==> src/rtl/avk_cap_sequencer_pkg.sv <==
// Shared types and default timing constants for the AVK capacitance sequencer.
// Defaults assume the 4 MHz system clock.
package avk_cap_pkg;

   typedef enum logic [1:0] {
      IDLE      = 2'd0,
      CHARGE    = 2'd1,
      DISCHARGE = 2'd2,
      REPORT    = 2'd3
   } cap_state_t;

   localparam int DEBOUNCE_CYCLES_DEF = 400;
   localparam int TIMEOUT_CYCLES_DEF  = 12_000_000;

endpackage

==> src/rtl/avk_cap_sequencer_if.sv <==
// Host-side control/result bundle of the capacitance sequencer.
// The host drives requests through the master modport; the sequencer answers through slave.
interface avk_cap_sequencer_if #(
   parameter int CNT_W = 24
);
   logic             start;
   logic             abort;
   logic             busy;
   logic             done;
   logic             timeout_err;
   logic             err_phase;
   logic [CNT_W-1:0] charge_time;
   logic [CNT_W-1:0] discharge_time;

   modport master (
      output start, abort,
      input  busy, done, timeout_err, err_phase, charge_time, discharge_time
   );

   modport slave (
      input  start, abort,
      output busy, done, timeout_err, err_phase, charge_time, discharge_time
   );
endinterface

==> src/rtl/avk_cap_sequencer_debounce.sv <==
// Comparator conditioner: 2-FF synchronizer followed by a stability down-counter.
// Raw edge to accepted edge is a fixed DEBOUNCE_CYCLES+2 clocks.
module avk_debounce #(
   parameter int DEBOUNCE_CYCLES = 400,
   parameter bit RESET_VAL       = 1'b0
) (
   input  logic clock,
   input  logic reset,
   input  logic raw,
   output logic level
);
   localparam int DW = (DEBOUNCE_CYCLES > 1) ? $clog2(DEBOUNCE_CYCLES) : 1;
   localparam logic [DW-1:0] RELOAD = DW'(DEBOUNCE_CYCLES - 1);

   logic          sync_q1;
   logic          sync_q2;
   logic [DW-1:0] cnt;

   // Any sample matching the accepted level restarts the window, so only an
   // unbroken run of DEBOUNCE_CYCLES differing samples flips the output.
   always_ff @(posedge clock or negedge reset) begin
      if (!reset) begin
         sync_q1 <= RESET_VAL;
         sync_q2 <= RESET_VAL;
         cnt     <= RELOAD;
         level   <= RESET_VAL;
      end else begin
         sync_q1 <= raw;
         sync_q2 <= sync_q1;
         if (sync_q2 == level) begin
            cnt <= RELOAD;
         end else if (cnt == '0) begin
            level <= sync_q2;
            cnt   <= RELOAD;
         end else begin
            cnt <= cnt - 1'b1;
         end
      end
   end

endmodule

==> src/rtl/avk_cap_sequencer.sv <==
// AVK capacitance measurement sequencer: charge until the upper comparator trips,
// discharge until the lower one trips, report both phase durations.
//
//   state     | meaning
//   ----------+-----------------------------------------------------------
//   IDLE      | waiting for start, results held
//   CHARGE    | reference=1, counting until pos_db=1 or timeout
//   DISCHARGE | reference=0, counting until neg_db=0 or timeout
//   REPORT    | one-cycle done pulse, results/error valid
module avk_cap_sequencer
   import avk_cap_pkg::*;
#(
   parameter int DEBOUNCE_CYCLES = DEBOUNCE_CYCLES_DEF,
   parameter int TIMEOUT_CYCLES  = TIMEOUT_CYCLES_DEF,
   parameter int CNT_W           = 24
) (
   input  logic               clock,
   input  logic               reset,
   avk_cap_sequencer_if.slave host,
   input  logic               pos_comparator,
   input  logic               neg_comparator,
   output logic               reference
);
   localparam logic [CNT_W-1:0] TIMEOUT_LAST = CNT_W'(TIMEOUT_CYCLES - 1);
   localparam logic [CNT_W-1:0] TIMEOUT_VAL  = CNT_W'(TIMEOUT_CYCLES);

   cap_state_t       state;
   cap_state_t       state_nxt;
   logic             pos_db;
   logic             neg_db;
   logic             phase_timeout;
   logic             busy;
   logic             done;
   logic             timeout_err;
   logic             err_phase;
   logic [CNT_W-1:0] cnt;
   logic [CNT_W-1:0] charge_time;
   logic [CNT_W-1:0] discharge_time;

   avk_debounce #(
      .DEBOUNCE_CYCLES (DEBOUNCE_CYCLES),
      .RESET_VAL       (1'b0)
   ) u_pos_db (
      .clock (clock),
      .reset (reset),
      .raw   (pos_comparator),
      .level (pos_db)
   );

   avk_debounce #(
      .DEBOUNCE_CYCLES (DEBOUNCE_CYCLES),
      .RESET_VAL       (1'b1)
   ) u_neg_db (
      .clock (clock),
      .reset (reset),
      .raw   (neg_comparator),
      .level (neg_db)
   );

   assign phase_timeout = (cnt == TIMEOUT_LAST);

   always_ff @(posedge clock or negedge reset) begin
      if (!reset) begin
         state <= IDLE;
      end else begin
         state <= state_nxt;
      end
   end

   always_comb begin
      state_nxt = state;
      if (host.abort) begin
         state_nxt = IDLE;
      end else begin
         case (state)
            IDLE:      if (host.start) state_nxt = CHARGE;
            CHARGE: begin
               if (pos_db)             state_nxt = DISCHARGE;
               else if (phase_timeout) state_nxt = REPORT;
            end
            DISCHARGE: if (!neg_db || phase_timeout) state_nxt = REPORT;
            REPORT:    state_nxt = IDLE;
            default:   state_nxt = IDLE;
         endcase
      end
   end

   always_comb begin
      busy = 1'b0;
      done = 1'b0;
      case (state)
         CHARGE, DISCHARGE: busy = 1'b1;
         REPORT:            done = 1'b1;
         default:           ;
      endcase
   end

   // Results are written from the cycle that ends a phase; the reported
   // count therefore includes that final cycle (cnt+1).
   always_ff @(posedge clock or negedge reset) begin
      if (!reset) begin
         reference      <= 1'b0;
         cnt            <= '0;
         charge_time    <= '0;
         discharge_time <= '0;
         timeout_err    <= 1'b0;
         err_phase      <= 1'b0;
      end else begin
         reference <= (state_nxt == CHARGE);
         if (busy && (state_nxt == state)) begin
            cnt <= cnt + 1'b1;
         end else begin
            cnt <= '0;
         end
         if (!host.abort) begin
            case (state)
               IDLE: begin
                  if (host.start) begin
                     charge_time    <= '0;
                     discharge_time <= '0;
                     timeout_err    <= 1'b0;
                  end
               end
               CHARGE: begin
                  if (pos_db) begin
                     charge_time <= cnt + 1'b1;
                  end else if (phase_timeout) begin
                     charge_time <= TIMEOUT_VAL;
                     timeout_err <= 1'b1;
                     err_phase   <= 1'b0;
                  end
               end
               DISCHARGE: begin
                  if (!neg_db) begin
                     discharge_time <= cnt + 1'b1;
                  end else if (phase_timeout) begin
                     discharge_time <= TIMEOUT_VAL;
                     timeout_err    <= 1'b1;
                     err_phase      <= 1'b1;
                  end
               end
               default: ;
            endcase
         end
      end
   end

   assign host.busy           = busy;
   assign host.done           = done;
   assign host.timeout_err    = timeout_err;
   assign host.err_phase      = err_phase;
   assign host.charge_time    = charge_time;
   assign host.discharge_time = discharge_time;

endmodule

==> src/flat_wrapper.sv <==
// flat-port wrapper written by rule: the top's interface ports become plain ports
module avk_cap_sequencer_flat import avk_cap_pkg::*;
#(
   parameter int DEBOUNCE_CYCLES = DEBOUNCE_CYCLES_DEF,
   parameter int TIMEOUT_CYCLES  = TIMEOUT_CYCLES_DEF,
   parameter int CNT_W           = 24
)
  (clock, reset, pos_comparator, neg_comparator, reference, host_start, host_abort, host_busy, host_done, host_timeout_err, host_err_phase, host_charge_time, host_discharge_time);
  avk_cap_sequencer_if #(.CNT_W(CNT_W)) host_i ();
  input  logic clock;
  input  logic reset;
  input  logic pos_comparator;
  input  logic neg_comparator;
  output logic reference;
  input wire logic [$bits(host_i.start)-1:0] host_start;
  input wire logic [$bits(host_i.abort)-1:0] host_abort;
  output wire logic [$bits(host_i.busy)-1:0] host_busy;
  output wire logic [$bits(host_i.done)-1:0] host_done;
  output wire logic [$bits(host_i.timeout_err)-1:0] host_timeout_err;
  output wire logic [$bits(host_i.err_phase)-1:0] host_err_phase;
  output wire logic [$bits(host_i.charge_time)-1:0] host_charge_time;
  output wire logic [$bits(host_i.discharge_time)-1:0] host_discharge_time;
  assign host_i.start = host_start;
  assign host_i.abort = host_abort;
  assign host_busy = host_i.busy;
  assign host_done = host_i.done;
  assign host_timeout_err = host_i.timeout_err;
  assign host_err_phase = host_i.err_phase;
  assign host_charge_time = host_i.charge_time;
  assign host_discharge_time = host_i.discharge_time;
  avk_cap_sequencer #(.DEBOUNCE_CYCLES(DEBOUNCE_CYCLES), .TIMEOUT_CYCLES(TIMEOUT_CYCLES), .CNT_W(CNT_W)) u_core (.clock(clock), .reset(reset), .host(host_i), .pos_comparator(pos_comparator), .neg_comparator(neg_comparator), .reference(reference));
endmodule
==> config.mk <==
export PLATFORM = ihp-sg13g2
export DESIGN_NAME = avk_cap_sequencer_flat
export DESIGN_NICKNAME = d
export VERILOG_FILES = /design/src/rtl/avk_cap_sequencer_pkg.sv /design/src/rtl/avk_cap_sequencer_if.sv /design/src/rtl/avk_cap_sequencer_debounce.sv /design/src/rtl/avk_cap_sequencer.sv /design/src/flat_wrapper.sv
export SDC_FILE = /design/constraint.sdc
export NUM_CORES = 1
export LEC_CHECK = 0
export ABC_AREA = 1
export ABC_CLOCK_PERIOD_IN_PS = 2300
export BUFFER_PORTS_ARGS = -buffer_cell sg13g2_buf_4
export CAP_MARGIN = 40
export CORE_MARGIN = 22
export CORE_UTILIZATION = 46
export CTS_CLUSTER_SIZE = 5
export DETAILED_ROUTE_END_ITERATION = 7
export PLACE_DENSITY = 0.72
export REMOVE_ABC_BUFFERS = 1
export SYNTH_ARGS = -nofsm -noshare
export SYNTH_HDL_FRONTEND = slang
export SYNTH_SLANG_ARGS = --single-unit
==> constraint.sdc <==
create_clock -name clock -period 2.3 [get_ports clock]
set_clock_uncertainty 0.1 [all_clocks]
set_input_delay 0.46 -clock clock [delete_from_list [all_inputs] [get_ports clock]]
set_output_delay 0.46 -clock clock [all_outputs]
set_load 0.01 [all_outputs]
==> metrics.md, run 1 <==
| Metric | Value |
|---|---|
| Fin crit period | `2090 ps` |
| Final Hold Vio Count | `0` |
| Startpoint Class | `flip-flop` |
| Ys flop type | `dfrbpq_1` |
| Critical Path Sink Type | `flip-flop` |
| # IOs | `59` |
| CTS clock-pin slew for the worst setup and hold paths | `40 ps` |
| Yosys Warn Count | `1` |
| Final WL | `14.0 mm` |
| TritonCTS buffer count | `17` |
| DP Cell Count | `551` |
| GRT overflow | `0` |
| Setup TNS | `0 ps` |
| Residual DRC | `0` |
| Largest net degree at the start of global routing | `17` |
| Routed wire length on Metal4 | `159 um` |
| Initial antenna violation count | `0` |
| GPL Wtd Cong | `0.506` |
| Pins over their fanout limit | `1` |
| Status | `complete, but fails checks` |
| Initial Utilization | `0.470` |
| Fin crit share | `0.909` |
| Final setup margin | `210 ps` |
| Post-DP HPWL | `10.7 mm` |
| Share of cells above drive strength 1 | `0.153` |
| H-tree depth | `4` |
| Via density | `5.83` |
| CTS sink count | `101` |
| Metal2 WL | `7.95 mm` |
| Fillcell total | `923` |
| First-pass iteration count of the detailed router | `4` |
| WS Path Type | `reg2reg` |
| Die Y | `175 um` |
| Diode count | `0` |
| Max-slew violations | `0` |
| Count of final setup violators | `0` |
| Die area | `0.0307 mm2` |
| Flops & latches, synth | `101` |
| Max Freq | `0.479 GHz` |
| Power Density | `378 mW/mm2` |
| Yosys cell types | `24` |
| FF-to-FF End | `u_core.host.discharge_time[23]$_DFFE_PN0P_` |
| R2R setup slack | `210 ps` |
| Worst slew pin tran | `331 ps` |
| Leakage power | `511 nW` |
| Worst setup path startpoint | `u_core.cnt[0]$_DFF_PN0_` |
| Max VDD drop | `21,500 uV` |
| Syn avg cell area | `17.1 um2` |
| Worst Path Required | `2420 ps` |
| Cells after Synth | `464` |
| Max cap viols | `0` |
| Post-route non-filler standard cell count | `581` |
| DR WL Metal3 | `5.89 mm` |
| DR iter-0 viols | `146` |
| DRT antenna net count | `0` |
| WP data arrival | `2210 ps` |
| CTS tree | `built` |
| Via Count | `3,386` |
| Core area | `0.0168 mm2` |
| Root Driver | `buf_4` |
| Total power | `3.57 mW` |
| Failing checks | `fanout limit` |
| Routed len/inst | `24.1 um` |
| Number of global-route vias before repair | `3,506` |
| Cts repair resizes | `0` |
| Area grow syn2layout | `19.4%` |
| GRT Util Overall | `0.0644` |
| Unrepaired setup endpoints after global routing | `no` |
| # Taps | `0` |
| Max FO, Critical Path | `5` |
| Worst-Skew Late Latency | `340 ps` |
| Nets | `578` |
| Synth Cell Area | `0.00792 mm2` |
| Die width | `175 um` |
| Reg-to-Reg Start | `u_core.cnt[0]$_DFF_PN0_` |
| Post-synthesis sequential area ratio | `0.625` |
| Pre-CTS setup slack | `205 ps` |
| Row cnt | `34` |
| Worst setup path end | `u_core.host.discharge_time[23]$_DFFE_PN0P_` |
| CTS Hold Bufs | `0` |
| Maximum buffer depth of the clock tree | `2` |
| Slew margin rel. | `0.868` |
| Min-delay worst type | `reg2reg` |
| Post-CTS Setup Bufs | `0` |
| R2R depth | `13` |
| First-pass GRT wire length | `22.5 mm` |
| Input/output buffers | `58` |
## layout by cell type, fill, tap and decap left out, types with 3 or more instances in the layout
cell type and count:
nand4_1 5, xor2_1 8, nor3_1 11, nand2_1 94
nor2_1 52, buf_1 36, nor3_2 4, buf_4 60
inv_1 74, buf_2 5, dfrbpq_1 101, o21ai_1 58
nand3_1 7, buf_8 16, a21oi_1 13, nand2b_1 5
nor2b_1 3, xnor2_1 13, nor4_1 5
## synthesized netlist by cell type (2+ instances only)
cell	count	share of area
xor2_1	8	0.015
nand4_1	5	0.0069
nor2b_1	3	0.0034
nor3_2	4	0.0082
nand2_2	2	0.0027
nor4_1	5	0.0069
nand2b_1	5	0.0057
xnor2_1	13	0.024
nor2_2	2	0.0027
nand3_1	7	0.0080
nand2_1	94	0.086
a21o_1	2	0.0032
buf_1	10	0.0092
o21ai_1	58	0.066
dfrbpq_1	101	0.62
and2_1	2	0.0023
inv_1	63	0.043
a21oi_1	13	0.015
nor3_1	11	0.013
nor2_1	52	0.048
## sequential cells by signal (all words and copies together), names as in the netlist
name and cells:
u_core.u_neg_db.sync_q2 1, u_core.state 2, u_core.u_neg_db.sync_q1 1, u_core.host.err_phase 1, u_core.u_pos_db.sync_q2 1, u_core.u_pos_db.cnt 9, u_core.u_neg_db.cnt 9, u_core.u_pos_db.level 1
u_core.host.discharge_time 24, u_core.u_pos_db.sync_q1 1, u_core.cnt 24, u_core.host.charge_time 24, u_core.host.timeout_err 1, u_core.reference 1, u_core.u_neg_db.level 1
## critical path: stages, from the launching register on
cell and delay [ps]:
dfrbpq_1 240, nand2_2 90, nor3_2 130, nand4_1 130
buf_2 110, nor3_2 110, nand4_1 180, nor3_2 120
nand4_1 200, nor3_2 190, nand3_1 170, nand3_1 90
nand2_1 60, nand2_1 40
## how the worst min path moves through the flow
| stage | from | end | slack, ps | cells past startpoint |
|---|---|---|---|---|
| 6_report | u_core.u_pos_db.sync_q1$_DFF_PN0_ | u_core.u_pos_db.sync_q2$_DFF_PN0_ | 90 | 0 |
| 3_3_place_gp | u_core.u_neg_db.sync_q1$_DFF_PN1_ | u_core.u_neg_db.sync_q2$_DFF_PN1_ | 80 | 0 |
| 3_5_place_dp | u_core.u_neg_db.sync_q1$_DFF_PN1_ | u_core.u_neg_db.sync_q2$_DFF_PN1_ | 80 | 0 |
| 2_1_floorplan | u_core.u_neg_db.sync_q1$_DFF_PN1_ | u_core.u_neg_db.sync_q2$_DFF_PN1_ | 80 | 0 |
| 4_1_cts | pos_comparator | u_core.u_pos_db.sync_q1$_DFF_PN0_ | 90 | 1 |
| 5_1_grt | pos_comparator | u_core.u_pos_db.sync_q1$_DFF_PN0_ | 60 | 1 |
## cell families (layout without fill, tap and decap cells)
logic type | count (synthesis) | in the layout | share of synthesized area
simple gates | 192 | 192 | 0.193
xor+xnor | 21 | 21 | 0.0385
flops | 101 | 101 | 0.625
compound gates | 75 | 75 | 0.0877
mux | 1 | 1 | 0.00229
buf+inv | 74 | 191 | 0.0536
## per-layer routing
| layer | vias to the layer above | share of wire | global-route usage |
|---|---|---|---|
| Metal1 | 1783 | - | - |
| Metal2 | 1560 | 0.57 | 0.170 |
| Metal3 | 43 | 0.42 | 0.0961 |
| Metal4 | 0 | 0.011 | 0 |
| Metal5 | - | 0 | 0 |
## through the flow
step | cell area, um2 | hold WS [ps] | util
floorplan | 7840 | 83.6 | -
global placement | 8990 | 84.1 | 0.534
detailed placement | 8990 | 84.8 | 0.534
CTS | 9440 | 85.7 | 0.560
global route | 9450 | 60.2 | 0.561
finish | 9450 | 94.5 | 0.561
## power breakdown
group          internal, mW  switching [mW]
Combinational        0.0616          0.0846
Sequential             2.42          0.0169
Clock                 0.540           0.443
## layout make-up
type | count | area [um2] | area share
Clock buffer | 17 | 392 | 0.0415
Clock inverter | 11 | 59.9 | 0.00633
Inverter | 63 | 343 | 0.0363
Multi-Input combinational cell | 289 | 2550 | 0.270
Sequential cell | 101 | 4950 | 0.523
Timing Repair Buffer | 100 | 1160 | 0.123
Note: power is estimated with default switching activity, not from simulation.
==> run 2: changes to the inputs <==
- CORE_ASPECT_RATIO: default -> 1.75
==> run 2 against run 1 <==
Net effect: the flow still finishes with violations (fanout limit); routed wire length rose by 2.0%; critical path depth did not move; global-route usage about the same; sequential cell count did not move; via count is 0.83% higher; worst hold slack got worse by 2.4 ps; register-to-register slack got worse by 30 ps; setup slack got worse by 27 ps; clock power up 59%; core utilization grew 2.2 points; critical endpoint unchanged; largest cell class unchanged; largest power group unchanged.
==> metrics.md, run 2 (synthesized netlist as in run 1, its figures left out) <==
| Metric | Value |
|---|---|
| Worst path cell trace | `nand2_2, nor3_2, nand4_1, nor3_2, nand4_1, nor3_2, nand4_1, buf_4, nor3_2, nand3_1, nand3_1, nand2_1, nand2_1` |
| Via density | `5.89 (+1.0%)` |
| Slew margin rel. | `0.903 (+0.0355)` |
| CTS Hold Bufs | `0 (unchanged)` |
| Diode count | `0 (unchanged)` |
| Pins over their fanout limit | `1 (unchanged)` |
| WP data arrival | `2190 ps (-20 ps)` |
| Fin crit share | `0.920 (+0.0118)` |
| Startpoint Class | `flip-flop` |
| Failing checks | `fanout limit` |
| Die area | `0.0312 mm2 (+1.5%)` |
| Final Hold Vio Count | `0 (unchanged)` |
| Max cap viols | `0 (unchanged)` |
| WHS | `92.1 ps (-2.44 ps)` |
| Leakage power | `500 nW (-2.1%)` |
| Nets | `577 (-0.17%)` |
| DP Cell Count | `547 (-0.73%)` |
| Row cnt | `45 (+32%)` |
| Via Count | `3,414 (+0.83%)` |
| Initial antenna violation count | `0 (unchanged)` |
| Worst slew pin tran | `242 ps (-88.9 ps)` |
| First-pass GRT wire length | `22.3 mm (-1.2%)` |
| GPL Wtd Cong | `0.510 (+0.79%)` |
| Setup TNS | `0 ps (unchanged)` |
| Most common cell after layout, fill and taps aside | `dfrbpq_1` |
| Number of global-route vias before repair | `3,423 (-2.4%)` |
| Max Freq | `0.472 GHz (-1.3%)` |
| Root Driver | `buf_8` |
| CTS tree | `built` |
| Routed len/inst | `24.6 um (+2.1%)` |
| Critical Path Sink Type | `flip-flop` |
| # Taps | `0 (unchanged)` |
| GRT Util Overall | `0.0647 (+0.000291)` |
| Max-slew violations | `0 (unchanged)` |
| Status | `complete, but fails checks` |
| DRT antenna net count | `0 (unchanged)` |
| Regs by FF count | `u_core.cnt x24, u_core.host.charge_time x24, u_core.host.discharge_time x24` |
| Post-route non-filler standard cell count | `580 (-0.17%)` |
| WS Path Type | `reg2reg` |
| CTS sink count | `101 (unchanged)` |
| Cell family with most CP delay | `simple AND/OR/NAND/NOR gates` |
| Die width | `143 um (-18%)` |
| Area grow syn2layout | `23.9%` |
| Most frequent cells in the layout | `101 x dfrbpq_1, 94 x nand2_1, 74 x inv_1, 61 x buf_4, 58 x o21ai_1` |
| Min-delay worst type | `reg2reg` |
| Power Density | `423 mW/mm2 (+12%)` |
| TritonCTS buffer count | `17 (unchanged)` |
| Die Y | `218 um (+24%)` |
| Maximum buffer depth of the clock tree | `2 (unchanged)` |
| DR iter-0 viols | `197 (+35%)` |
| Core area | `0.0168 mm2 (-0.13%)` |
| Initial Utilization | `0.471 (+0.000609)` |
| Fillcell total | `892 (-3.4%)` |
| Crit path top cell by count | `nor3_2` |
| Worst Path Required | `2380 ps (-40 ps)` |
| Max FO, Critical Path | `5 (unchanged)` |
| Worst Path Buf+Inv | `1 (unchanged)` |
| # IOs | `59 (unchanged)` |
| Fin crit period | `2120 ps (+27.1 ps)` |
| Slowest CP cell | `dfrbpq_1` |
| Max VDD drop | `2690 uV (-88%)` |
| GRT overflow | `0 (unchanged)` |
| Residual DRC | `0 (unchanged)` |
| Final WL | `14.3 mm (+2.0%)` |
| Input/output buffers | `58 (unchanged)` |
| H-tree depth | `4 (unchanged)` |
| Share of cells above drive strength 1 | `0.153 (+0.000264)` |
| Post-DP HPWL | `11.0 mm (+3.2%)` |
| First-pass iteration count of the detailed router | `4 (unchanged)` |
| Max incr delay on CP | `230 ps (about the same)` |
| Count of final setup violators | `0 (unchanged)` |
| CTS clock-pin slew for the worst setup and hold paths | `30 ps (about the same)` |
| Largest net degree at the start of global routing | `17 (unchanged)` |
| Worst-Skew Late Latency | `300 ps (-40 ps)` |
[run 2: final cells by class]
| type | instances | area (um2) | share of cell area |
|---|---|---|---|
| Sequential cell | 101 | 4950 | 0.504 |
| Multi-Input combinational cell | 289 | 2550 | 0.260 |
| Clock inverter | 11 | 59.9 | 0.00610 |
| Timing Repair Buffer | 99 | 1160 | 0.119 |
| Inverter | 63 | 343 | 0.0349 |
| Clock buffer | 17 | 749 | 0.0763 |
[run 2: final timing paths]
kind / slack (ps) / endpoint / depth (start not counted) / start
setup / recovery: 180 / u_core.host.discharge_time[23]$_DFFE_PN0P_ / 13 / u_core.cnt[0]$_DFF_PN0_
hold / removal: 90 / u_core.u_neg_db.sync_q2$_DFF_PN1_ / 0 / u_core.u_neg_db.sync_q1$_DFF_PN1_
setup reg to reg: 180 / u_core.host.discharge_time[23]$_DFFE_PN0P_ / 13 / u_core.cnt[0]$_DFF_PN0_
hold reg to reg: 90 / u_core.u_neg_db.sync_q2$_DFF_PN1_ / 0 / u_core.u_neg_db.sync_q1$_DFF_PN1_
max in group asynchronous: 1270 / u_core.host.charge_time[0]$_DFFE_PN0P_ / 3 / reset
min in group asynchronous: 260 / u_core.cnt[2]$_DFF_PN0_ / 1 / reset
[run 2: layer usage]
layer   vias up  GRT usage  routed length [um]
Metal5        -          0                   0
Metal4        0    0.00235                 658
Metal3       89     0.0906                5600
Metal2     1552      0.175                8010
Metal1     1773          -                   -
[run 2: through the flow]
step / area (um2) / setup WS [ps] / total power [mW] / utilization
after floorplan: 7840 / 54.7 / 2.52 / -
after global placement: 8950 / 230 / 2.62 / 0.532
after detailed placement: 8950 / 157 / 2.62 / 0.532
after CTS: 9760 / 144 / 4.18 / 0.580
after global routing: 9820 / -8.26 / 4.26 / 0.584
final: 9820 / 183 / 4.16 / 0.584
[run 2: timing repair]
action / 4_1_cts / 5_1_grt
endpoints found under the setup margin: 0 / 34
resized for setup: 0 / 1
setup buffers: 0 / 5
[run 2: power breakdown]
part / internal [mW] / switching, mW / total (mW)
Clock: 1.05 / 0.507 / 1.56
Sequential: 2.43 / 0.0173 / 2.45
Combinational: 0.0626 / 0.0851 / 0.148
Total: 3.55 / 0.609 / 4.16
